### config.mk
export PLATFORM = ihp-sg13g2
export DESIGN_NAME = nibble_addsub_sequencer_flat
export DESIGN_NICKNAME = d
export VERILOG_FILES = /design/src/rtl/nibble_addsub_sequencer_if.sv /design/src/rtl/nibble_addsub_sequencer.sv /design/src/flat_wrapper.sv
export SDC_FILE = /design/constraint.sdc
export NUM_CORES = 1
export LEC_CHECK = 0
export CORE_MARGIN = 20
export CORE_UTILIZATION = 55
export DETAILED_ROUTE_END_ITERATION = 10
export DONT_BUFFER_PORTS = 1
export PLACE_DENSITY = 0.79
export SETUP_SLACK_MARGIN = 0.2
export SYNTH_ARGS = -nofsm -noshare
export SYNTH_HDL_FRONTEND = slang
export SYNTH_SLANG_ARGS = --single-unit
### constraint.sdc
create_clock -name clk -period 0.8 [get_ports clk]
set_input_delay 0.16 -clock clk [delete_from_list [all_inputs] [get_ports clk]]
set_output_delay 0.16 -clock clk [all_outputs]
set_load 0.01 [all_outputs]
### src/rtl/nibble_addsub_sequencer_if.sv
// Control-side bus of the nibble add/sub sequencer.
// master: start/sub/op_a/op_b out; busy/done/result/carry_out/overflow in.
interface nibble_addsub_sequencer_if #(
   parameter int NIBBLES = 4
);
   localparam int WIDTH = 4 * NIBBLES;

   logic             start;
   logic             sub;
   logic [WIDTH-1:0] op_a;
   logic [WIDTH-1:0] op_b;
   logic             busy;
   logic             done;
   logic [WIDTH-1:0] result;
   logic             carry_out;
   logic             overflow;

   modport master (
      output start, sub, op_a, op_b,
      input  busy, done, result, carry_out, overflow
   );

   modport slave (
      input  start, sub, op_a, op_b,
      output busy, done, result, carry_out, overflow
   );
endinterface

### src/rtl/nibble_addsub_sequencer.sv
// Multi-cycle WIDTH-bit add/sub driving an external 4-bit adder, LSB nibble first.
// Ports: clk, rst_n (async low); bus (slave: start/sub/op_a/op_b in,
//   busy/done/result/carry_out/overflow out); add_a/add_b/add_c0 out,
//   add_s/add_c4 in. Macro ADDSUB_OVF_EN enables the overflow flag.
module nibble_addsub_sequencer #(
   parameter int NIBBLES = 4
) (
   input  logic                         clk,
   input  logic                         rst_n,
   nibble_addsub_sequencer_if.slave     bus,
   output logic [3:0]                   add_a,
   output logic [3:0]                   add_b,
   output logic                         add_c0,
   input  logic [3:0]                   add_s,
   input  logic                         add_c4
);
   localparam int WIDTH = 4 * NIBBLES;
   localparam int IW    = (NIBBLES > 1) ? $clog2(NIBBLES) : 1;
   localparam logic [IW-1:0] LAST = IW'(NIBBLES - 1);

   typedef enum logic [1:0] {
      S_IDLE,
      S_RUN,
      S_DONE
   } state_t;

   state_t           r_state;
   logic [IW-1:0]    r_idx;
   logic [WIDTH-1:0] r_a;
   logic [WIDTH-1:0] r_b;
   logic             r_carry;
   logic [WIDTH-1:0] r_result;
   logic             r_cout;
   logic             r_busy;
   logic             r_done;
   logic             w_run;
   logic [IW+1:0]    w_lsb;

   assign w_run = (r_state == S_RUN);
   assign w_lsb = {r_idx, 2'b00};

   // Adder inputs are only driven while running; quiet otherwise.
   assign add_a  = w_run ? r_a[w_lsb +: 4] : 4'h0;
   assign add_b  = w_run ? r_b[w_lsb +: 4] : 4'h0;
   assign add_c0 = w_run ? r_carry : 1'b0;

   always_ff @(posedge clk or negedge rst_n) begin
      if (!rst_n) begin
         r_state  <= S_IDLE;
         r_idx    <= '0;
         r_a      <= '0;
         r_b      <= '0;
         r_carry  <= 1'b0;
         r_result <= '0;
         r_cout   <= 1'b0;
         r_busy   <= 1'b0;
         r_done   <= 1'b0;
      end else begin
         r_done <= 1'b0;
         unique case (r_state)
            S_IDLE: begin
               if (bus.start) begin
                  // Subtract as A + ~B + 1: invert B now, seed carry with 1.
                  r_a     <= bus.op_a;
                  r_b     <= bus.sub ? ~bus.op_b : bus.op_b;
                  r_carry <= bus.sub;
                  r_idx   <= '0;
                  r_busy  <= 1'b1;
                  r_state <= S_RUN;
               end
            end
            S_RUN: begin
               r_result[w_lsb +: 4] <= add_s;
               r_carry              <= add_c4;
               if (r_idx == LAST) begin
                  r_cout  <= add_c4;
                  r_idx   <= '0;
                  r_busy  <= 1'b0;
                  r_done  <= 1'b1;
                  r_state <= S_DONE;
               end else begin
                  r_idx <= r_idx + 1'b1;
               end
            end
            S_DONE: begin
               r_state <= S_IDLE;
            end
            default: begin
               r_state <= S_IDLE;
            end
         endcase
      end
   end

`ifdef ADDSUB_OVF_EN
   logic r_ovf;

   // Carry into the sign bit is recovered from the sign-bit sum;
   // overflow is that carry differing from the carry out.
   always_ff @(posedge clk or negedge rst_n) begin
      if (!rst_n) begin
         r_ovf <= 1'b0;
      end else if (w_run && (r_idx == LAST)) begin
         r_ovf <= r_a[WIDTH-1] ^ r_b[WIDTH-1] ^ add_s[3] ^ add_c4;
      end
   end

   assign bus.overflow = r_ovf;
`else
   assign bus.overflow = 1'b0;
`endif

   assign bus.busy      = r_busy;
   assign bus.done      = r_done;
   assign bus.result    = r_result;
   assign bus.carry_out = r_cout;
endmodule

### src/flat_wrapper.sv
// flat-port wrapper written by rule: the top's interface ports become plain ports
module nibble_addsub_sequencer_flat 
#(
   parameter int NIBBLES = 4
)
  (clk, rst_n, add_a, add_b, add_c0, add_s, add_c4, bus_start, bus_sub, bus_op_a, bus_op_b, bus_busy, bus_done, bus_result, bus_carry_out, bus_overflow);
  nibble_addsub_sequencer_if #(.NIBBLES(NIBBLES)) bus_i ();
  input  logic clk;
  input  logic rst_n;
  output logic [3:0] add_a;
  output logic [3:0] add_b;
  output logic add_c0;
  input  logic [3:0] add_s;
  input  logic add_c4;
  input wire logic [$bits(bus_i.start)-1:0] bus_start;
  input wire logic [$bits(bus_i.sub)-1:0] bus_sub;
  input wire logic [$bits(bus_i.op_a)-1:0] bus_op_a;
  input wire logic [$bits(bus_i.op_b)-1:0] bus_op_b;
  output wire logic [$bits(bus_i.busy)-1:0] bus_busy;
  output wire logic [$bits(bus_i.done)-1:0] bus_done;
  output wire logic [$bits(bus_i.result)-1:0] bus_result;
  output wire logic [$bits(bus_i.carry_out)-1:0] bus_carry_out;
  output wire logic [$bits(bus_i.overflow)-1:0] bus_overflow;
  assign bus_i.start = bus_start;
  assign bus_i.sub = bus_sub;
  assign bus_i.op_a = bus_op_a;
  assign bus_i.op_b = bus_op_b;
  assign bus_busy = bus_i.busy;
  assign bus_done = bus_i.done;
  assign bus_result = bus_i.result;
  assign bus_carry_out = bus_i.carry_out;
  assign bus_overflow = bus_i.overflow;
  nibble_addsub_sequencer #(.NIBBLES(NIBBLES)) u_core (.clk(clk), .rst_n(rst_n), .bus(bus_i), .add_a(add_a), .add_b(add_b), .add_c0(add_c0), .add_s(add_s), .add_c4(add_c4));
endmodule
### Word-level counts from Yosys, hierarchy flattened

Cells that the tools add are included.
Widths: inputs -> output; s select.

* bits in registers: 56
* latch bits: 0
* RAM bits: 0
* bits in read-only memories: 0
* input bits: 41
* word-level logic and storage cells: 45
* memories: 0

* add/sub/neg operators: 2
* multipliers: 0
* div/mod/pow operators: 0
* order comparisons: 0
* eq/ne operators: 4
* shift-type cells: 4
* mux-type cells: 18
* bitwise operators: 1
* reduce and logical (&&, ||, !) cells: 7

Operators by type and width (count)
* $shiftx 16x5->4: 2
* $bwmux 16: 1
* $mux 16: 1
* $not 16->16: 1
* $shift 4x6->16 const A: 1
* $shiftx 4x6->16: 1
* $mux 2: 4
* $mux 4: 2
* $pmux 2 s2: 2
* $reduce_and 2->1: 4
* $mux 1: 6
* $neg 4->6: 1
* $ne 2x2->1 const B: 2
* $pmux 1 s2: 2
* $reduce_and 3->1: 1
* $add 2x1->2 const B: 1
* $eq 2x1->1 const B: 1
* $eq 2x2->1 const B: 1
* $logic_not 2->1: 1
* $reduce_bool 2->1: 1

### Longest topological paths before layout

Gate-level depths: netlist (run 1).

* word-level depth: 3
* gate-level depth with buffers: 5

### Worst setup path after synthesis (run 1)

No wires, ideal clock.

* kind: register to register
* from: reg u_core.r_state[1]
* to: reg u_core.r_b[5]
* setup time: 0.122 ns
* data arrival time: 0.709 ns
* data required time: 0.678 ns
* path slack: -0.031 ns
* stages on the path, launching flop included: 6
* buffers on the path: 2
* clock period less this slack: 0.831 ns
* path through: dfrbpq_1 nor2b_2 nor2b_2 buf_8 buf_16 mux2_1

* cells in the longest elaborated chain, start to end: 2

Ends and longest elaborated chain
* start: declaration: RTL line nibble_addsub_sequencer.sv:27 `state_t r_state;`
* start signal: assignment: RTL line nibble_addsub_sequencer.sv:49 `r_state <= S_IDLE;`
* start signal: assignment: RTL line nibble_addsub_sequencer.sv:69 `r_state <= S_RUN;`
* start signal: assignment: RTL line nibble_addsub_sequencer.sv:80 `r_state <= S_DONE;`
* $logic_not 2->1: RTL line nibble_addsub_sequencer.sv:60 `unique case (r_state)`
* $reduce_and 2->1 (no line)
* end signal: assignment: RTL line nibble_addsub_sequencer.sv:65 `r_b <= bus.sub ? ~bus.op_b : bus.op_b;`
* end: declaration: RTL line nibble_addsub_sequencer.sv:30 `logic [WIDTH-1:0] r_b;`

Every way passes these cells.
A chain may end at the register's enable or synchronous reset.

### Worst setup path in the final report (run 1)

* from: reg u_core.r_idx[1]
* to: out add_a[3]

* cells in the longest elaborated chain, start to end: 2

Ends and longest elaborated chain
* start: declaration: RTL line nibble_addsub_sequencer.sv:28 `logic [IW-1:0] r_idx;`
* start signal: assignment: RTL line nibble_addsub_sequencer.sv:82 `r_idx <= r_idx + 1'b1;`
* $shiftx 16x5->4: RTL line nibble_addsub_sequencer.sv:43 `assign add_a = w_run ? r_a[w_lsb +: 4] : 4'h0;`
* $mux 4: RTL line nibble_addsub_sequencer.sv:43
* end: declaration: RTL line flat_wrapper.sv:10 `output logic [3:0] add_a;`

Every way passes these cells.

==> out/results.txt, run 1 <==
Final number of setup-violating endpoints: 61. The highest metal layer carrying signal wires in the routed design is Metal4. Source of the critical timing path: u_core.r_idx[1]. Global routing finished with a remaining overflow of 0.

For the distinct cell type count after synthesis, the log shows 25. The flow ran to the end, but the final reports show violations. For the cell count after synthesis, the log shows 175. CTS saw 56 sinks. The flip-flop and latch count after synthesis works out to 56. The tools report the number of vias after detailed routing as 1450. The fraction of layout instances using a drive strength above 1 came out at 33.2%.

TritonCTS built the clock tree. Setup repair after global routing could not meet its margin everywhere. Summed over all cells, the static leakage comes to 0.218 µW. For this block, the initial DRC count from the detailed router was 82. The overall global routing resource usage came out at 6.50%.

Traced cell by cell, the critical path runs through buf_8 -> mux4_1 -> and2_2. For the max-slew violation total from the final report, the log shows 0. After layout, the worst path uses 130% of the clock period.

After detailed routing, the total wire length is 8280 µm. The effective utilization at floorplan is 59.1%, and the number of H-tree levels is 3. The max-fanout violation count came out at 0. The routed design uses 3190 µm of Metal3 wire. The number of antenna violations at the first check in global routing is 0, and the wire length of the first global-routing pass is 12200 µm.

The completed layout was analyzed and its total power is 11200 µW. In this run the vertical extent of the chip is 133 µm. The tools report the number of DRC violations after detailed routing as 0. The logs give 0 for the post-cts hold buffer count and 0.00805 mm² for the core region area.

The sequential cells in the finished layout cover a total of 0.00278 mm². The run gives 0.0304 ns as the worst hold margin. Final worst slack: -0.237 ns. The classification of the worst setup path is reg2out. The most used flip-flop cell after synthesis is sg13g2_dfrbpq_1. Measured along the x axis, the die boundary spans 133 µm. The final net count is 252, and the number of buffers inserted by port buffering is 0.

The cell type contributing the most total cell area after synthesis was sg13g2_dfrbpq_1. At the worst endpoint, the arrival time is 0.88 ns. The average instance area after synthesis is 27.2 µm², and the post-route cell area is 0.00536 mm². The maximum clock frequency is 965 MHz, and the area fraction of the dominant cell type after synthesis is 57.6%. The mapped netlist covers 0.00476 mm². The logs give 0 for the number of antenna diodes and 4930 µm for the Metal2 routed wirelength after detailed routing. For the TritonCTS buffer count, the log shows 9. The worst register-to-register path begins at u_core.r_state[1]. The family of cells with the greatest summed delay on the critical path was multiplexers. By area the synthesized netlist is led by sg13g2_dfrbpq_1 58%, sg13g2_mux2_1 19%, sg13g2_mux4_1 6.4%. Clock-pin slew was measured on the worst setup and hold paths at 0.05 ns. In this run the worst path has a maximum fanout of 5. The tools report the number of fillers in the final layout as 334.

The area growth from synthesis to layout is 12.6%. The post-synthesis net count was 216. At the pin with the least slew margin, the transition time is 0.139 ns. The most common library cell in the layout ignoring fill and taps is sg13g2_mux2_1. Routability-driven placement finished with a final weighted congestion of 0.536. Across the VDD grid, the largest voltage drop is 13.5 mV. The power density over the cells is 2080 mW/mm².

The placed instances occupy a cell area of 0.00487 mm². The sum of buffers and inverters on the critical path was 1. Entering global routing, the biggest net connects 57 pins. The nature of the critical path startpoint is a flip-flop.

The post-DP HPWL was 6240 µm. The number of hold-slack violations in the final timing report came out at 0. The final reports fail on setup timing. For the Metal4 wire length, the log shows 164 µm.

For the required time at the worst-slack endpoint, the log shows 0.64 ns. The minimum period implied by the final worst setup slack is 1.04 ns, and the die area is 0.0177 mm². Across the run, the number of max-cap violations was 0. In the final layout, the multi-input gates occupy 0.00178 mm². Using the TritonRoute via totals, the vias-per-cell ratio works out to 6.78. The number of global-route vias before repair is 1586. The peak per-stage delay on the critical path came out at 0.23 ns. The library cells used most frequently in the layout, excluding fill and tap cells, are 49 x sg13g2_mux2_1, 35 x sg13g2_dfrbpq_1, 21 x sg13g2_dfrbpq_2, 19 x sg13g2_buf_1, 16 x sg13g2_xor2_1. Of the synthesized area, sequential elements account for 57.6%. The tools report the endpoint kind of the worst setup timing path as a primary output. The worst min-delay path category was in2async. CTS placed an instance of sg13g2_buf_4 at the clock tree root.

The tools report the yosys synthesis warning count as 1. Length of the first detailed-routing pass in iterations: 4. For this design the top-level I/O count stands at 70.

The later pin in the worst-skew pair is clocked with a latency of 0.23 ns. The row count came out at 23. For the setup TNS, the log shows -9.37 ns. Tap insertion was completed with 0 tapcells.

The tools report the largest buffer count on any clock path as 2. The worst-case clock skew was 0.00620 ns; the worst slew margin relative to its limit was 94.5%. The detailed-route wire length per cell is 38.7 µm.

On the critical path, the stage with the largest delay is an instance of sg13g2_mux4_1. The detail route stage leaves a number of antenna-violating nets equal to 0.
metal layers:
metal,up-vias,global-route usage (%)
Metal5,-,0
Metal4,0,0
Metal3,33,9.12
Metal2,677,18.0
Metal1,740,-
stage by stage:
stage          std cells  utilization [%]  worst slack, ns
6_report             214             66.5           -0.237
2_1_floorplan        175                -         -0.00944
5_1_grt              214             66.5           -0.291
3_3_place_gp         185             60.4          -0.0653
4_1_cts              209             65.3           -0.256
3_5_place_dp         185             60.4          -0.0798
flip-flops by register name (all words and copies together), names as in the netlist:
register and flops:
u_core.r_carry 1, u_core.bus.carry_out 1, u_core.r_b 16, u_core.r_state 2
u_core.r_a 16, u_core.bus.done 1, u_core.r_idx 2, u_core.bus.busy 1
u_core.bus.result 16
what timing repair did:
item | 4_1_cts | 5_1_grt
endpoints found under the setup margin | 84 | 84
pin swaps | 1 | 3
setup buffers | 10 | 5
resized for setup | 39 | 11
cells by family (layout without fill, tap and decap cells):
group	Yosys count	after routing	share of synthesized area (%)
mux	57	57	25.1
flops	56	56	57.6
simple gates	26	26	5.34
xor+xnor	16	16	4.88
buf+inv	12	51	5.41
compound gates	7	7	1.49
other cells	1	1	0.152
report_power, final:
part	switching (µW)	internal (µW)	total [µW]
combinational	1180	2450	3630
clock	569	485	1050
sequential	695	5780	6470
synthesized netlist by cell type (2+ instances only):
master	number
sg13g2_a22oi_1	2
sg13g2_buf_8	2
sg13g2_dfrbpq_1	56
sg13g2_nor2b_2	3
sg13g2_nor2_1	2
sg13g2_buf_16	3
sg13g2_and2_1	9
sg13g2_nor2b_1	2
sg13g2_mux2_1	49
sg13g2_buf_4	3
sg13g2_xor2_1	16
sg13g2_o21ai_1	4
sg13g2_buf_1	3
sg13g2_mux4_1	8
sg13g2_nand2_1	3
final timing paths:
kind	cells past startpoint	slack [ns]	to
worst max-delay path	3	-0.24	add_a[3]
worst min-delay path	0	0.03	u_core.r_a[2]
worst max register to register	6	-0.18	u_core.r_a[10]
worst min register to register	1	0.32	u_core.r_b[10]
max in group asynchronous	0	0.72	u_core.r_b[8]
min in group clk	1	0.05	u_core.bus.result[7]
cell type report:
class	instances	share of cell area (%)
multi-input cells	106	33.2
clock buffers	14	3.12
repair buffers	37	11.6
tie cells	1	0.135
flip-flops and latches	56	51.9
(Power assumes the default switching activity.)
==> run 2: changes to the inputs <==
--- a/config.mk
+++ b/config.mk
@@ -5,8 +5,9 @@
 export SDC_FILE = /design/constraint.sdc
 export NUM_CORES = 1
 export LEC_CHECK = 0
+export CAP_MARGIN = 20
 export CORE_MARGIN = 20
-export CORE_UTILIZATION = 55
+export CORE_UTILIZATION = 58
 export DETAILED_ROUTE_END_ITERATION = 10
 export DONT_BUFFER_PORTS = 1
 export PLACE_DENSITY = 0.79
==> constraint.sdc (replaced) <==
create_clock -name clk -period 1 [get_ports clk]
set_input_delay 0.2 -clock clk [delete_from_list [all_inputs] [get_ports clk]]
set_output_delay 0.2 -clock clk [all_outputs]
set_load 0.01 [all_outputs]
==> out/results.txt, run 2 (synthesized netlist as in run 1, its figures left out) <==
The number of well-tap cells placed is 0 (unchanged), and the multi-input gate area in the final layout is 0.00178 mm² (about the same). The wire length of the first global-routing pass came out at 11600 µm (was 12200 µm). The number of buffers inserted by port buffering came out at 0 (unchanged). Post-cts hold buffer count: 0 (unchanged). The flow ran to the end, but the final reports show violations. The aggregate global routing overflow is 0 (unchanged), and the worst-case clock skew is 0.00699 ns (was 0.00620 ns). The number of vias per cell is 6.69 (was 6.78), and the number of antenna violations at the first check in global routing is 0 (unchanged). The sink count of the clock tree is 56 (unchanged). The run gives 0.0171 mm² (was 0.0177 mm²) as the die area. For the global placer's final weighted congestion, the log shows 0.557 (was 0.536).

After layout, the worst path uses 110% of the clock period. The run gives 110 (was 82) as the number of design-rule violations left by the first detailed-router iteration. For the final number of setup-violating endpoints, the log shows 8 (was 61). The largest net degree at the start of global routing was 57 (unchanged); the final net count was 244 (was 252). Source-to-sink clock delay at the later pin of the worst-skew pair: 0.23 ns (about the same).

Number of vias after detailed routing: 1378 (was 1450). The tools report the max-slew violation total from the final report as 0 (unchanged). The number of DRC violations after detailed routing was 0 (unchanged); the effective utilization at floorplan was 60.7% (was 59.1%). The detailed-route wire length per cell is 38.7 µm (about the same).

The run gives 0.00785 mm² (was 0.00805 mm²) as the core region area. The worst hold margin came out at 0.0673 ns (was 0.0304 ns). The run gives -0.102 ns (was -0.237 ns) as the final worst slack.

The run gives 23 (unchanged) as the row count. For the area used by sequential logic in the layout, the log shows 0.00275 mm² (was 0.00278 mm²). The most common library cell in the layout ignoring fill and taps is sg13g2_dfrbpq_1 (was sg13g2_mux2_1). The number of primary I/O pins was 70 (unchanged).

Minimum period implied by the final worst setup slack: 1.10 ns. The depth of the worst register-to-register path is 6 (unchanged). The tools report the largest buffer count on any clock path as 2 (unchanged). The tools report the overall global routing resource usage as 6.37% (was 6.50%). The run gives 0.90 ns (was 0.88 ns) as the critical path data arrival time. For the peak ir drop on the vdd network, the log shows 8.82 mV (was 13.5 mV).

The run gives 0.00472 mm² (was 0.00487 mm²) as the cell area after placement. The tools report the endpoint kind of the worst setup timing path as a primary output (unchanged). The number of cells on the critical path works out to 3 (unchanged). Width of the die: 131 µm (was 133 µm).

TritonCTS built the clock tree. Number of H-tree levels: 3 (unchanged). The fraction of layout instances using a drive strength above 1 works out to 27.7% (was 33.2%). Setup repair after global routing could not meet its margin everywhere. The synthesis-to-layout area growth came out at 11.3% (was 12.6%). The tools report the nature of the critical path startpoint as a flip-flop (unchanged).

The number of fillers in the final layout is 320 (was 334), and the number of global-route vias before repair is 1511 (was 1586). The family of cells with the greatest summed delay on the critical path was flip-flops (was multiplexers). The run gives 0 (unchanged) as the post-route antenna net violation count.

Violated checks: setup timing (unchanged). The number of antenna diodes came out at 0 (unchanged). The TritonCTS buffer count was 9 (unchanged). The cell leakage power was 0.210 µW (was 0.218 µW). The run gives 0.00530 mm² (was 0.00536 mm²) as the post-route cell area. Highest net fanout along the worst path: 5 (unchanged).

Clock transition at the register clock pins on the worst setup and hold paths after CTS: 0.05 ns (about the same). The classification of the worst setup path is reg2out (unchanged). The power density over the cells is 1660 mW/mm² (was 2080 mW/mm²), and the routed wire length is 7970 µm (was 8280 µm). The post-DP HPWL was 5860 µm (was 6240 µm). The root cell of the clock tree is sg13g2_buf_4 (unchanged). The sum of buffers and inverters on the critical path works out to 1 (unchanged). The tools report the length of the first detailed-routing pass in iterations as 4 (unchanged). List of cells traversed by the critical path: buf_8 -> mux4_1 -> and2_2 (unchanged). The max-fanout violation count was 0 (unchanged). For this run, the top clock speed supported by timing is 907 MHz. The worst min-delay path category was in2async (unchanged). The die height was 131 µm (was 133 µm); the number of maximum-capacitance constraint violations was 0 (unchanged). The required time at the worst-slack endpoint was 0.80 ns (was 0.64 ns). The slowest cell on the critical path is sg13g2_dfrbpq_2 (was sg13g2_mux4_1).

The slew at the pin closest to its max-slew limit was 0.165 ns (was 0.139 ns); the worst slew margin relative to its limit was 93.4% (was 94.5%). The number of hold-slack violations in the final timing report is 0 (unchanged). The peak per-stage delay on the critical path was 0.24 ns (was 0.23 ns). Top library cells by usage in the layout, fill and taps aside: 52 x sg13g2_dfrbpq_1, 49 x sg13g2_mux2_1, 16 x sg13g2_xor2_1, 15 x sg13g2_buf_8, 11 x sg13g2_buf_4 (was 49 x sg13g2_mux2_1, 35 x sg13g2_dfrbpq_1, 21 x sg13g2_dfrbpq_2, 19 x sg13g2_buf_1, 16 x sg13g2_xor2_1).
## run 2: cell types whose count changed in the layout (fill, tap and decap cells not counted), sizes merged
cell | before | now
buf | 51 | 43
## run 2: power breakdown
| part | switching [µW] | internal [µW] |
|---|---|---|
| combinational | 892 | 1940 |
| sequential | 558 | 4560 |
| clock | 444 | 388 |
| total | 1890 | 6890 |
## run 2: path summary, 6_finish.rpt
path	from	slack (ns)	end
min in group clk	bus_op_a[0]	0.09	u_core.r_a[0]
max reg2reg	u_core.r_idx[1]	0.07	u_core.bus.result[15]
max in group asynchronous	rst_n	0.90	u_core.bus.result[14]
max	u_core.r_idx[1]	-0.10	add_a[3]
min	rst_n	0.07	u_core.r_a[2]
min reg2reg	u_core.r_b[5]	0.32	u_core.r_b[5]
## run 2: layer usage
metal / global-route usage [%] / routed length, µm / vias up
Metal1: - / - / 721
Metal2: 17.2 / 4550 / 639
Metal3: 9.34 / 3310 / 18
Metal4: 0 / 106 / 0
Metal5: 0 / 0 / -
## run 2: timing repair
item | in CTS | in global routing
pin swaps | 7 | 1
endpoints found under the hold margin | 0 | 0
setup buffers | 11 | 3
resized for setup | 34 | 10
setup endpoints to repair | 58 | 61
## run 2: stage by stage
stage | TNS [ns] | util [%] | instances | setup WS, ns | power, µW
detailed placement | 0 | 60.1 | 178 | 0.0474 | 7430
global route | -1.34 | 67.5 | 206 | -0.172 | 9160
CTS | -0.863 | 66.3 | 203 | -0.115 | 8710
floorplan | 0 | - | 175 | 0.151 | 7000
global placement | 0 | 60.1 | 178 | 0.0699 | 7310
finish | -0.694 | 67.5 | 206 | -0.102 | 8780
## run 2: layout make-up
class                   count  share of cell area [%]
clock buffers              14                    3.15
multi-input cells         106                    33.5
flip-flops and latches     56                    51.9
tie cells                   1                   0.137
repair buffers             29                    11.2
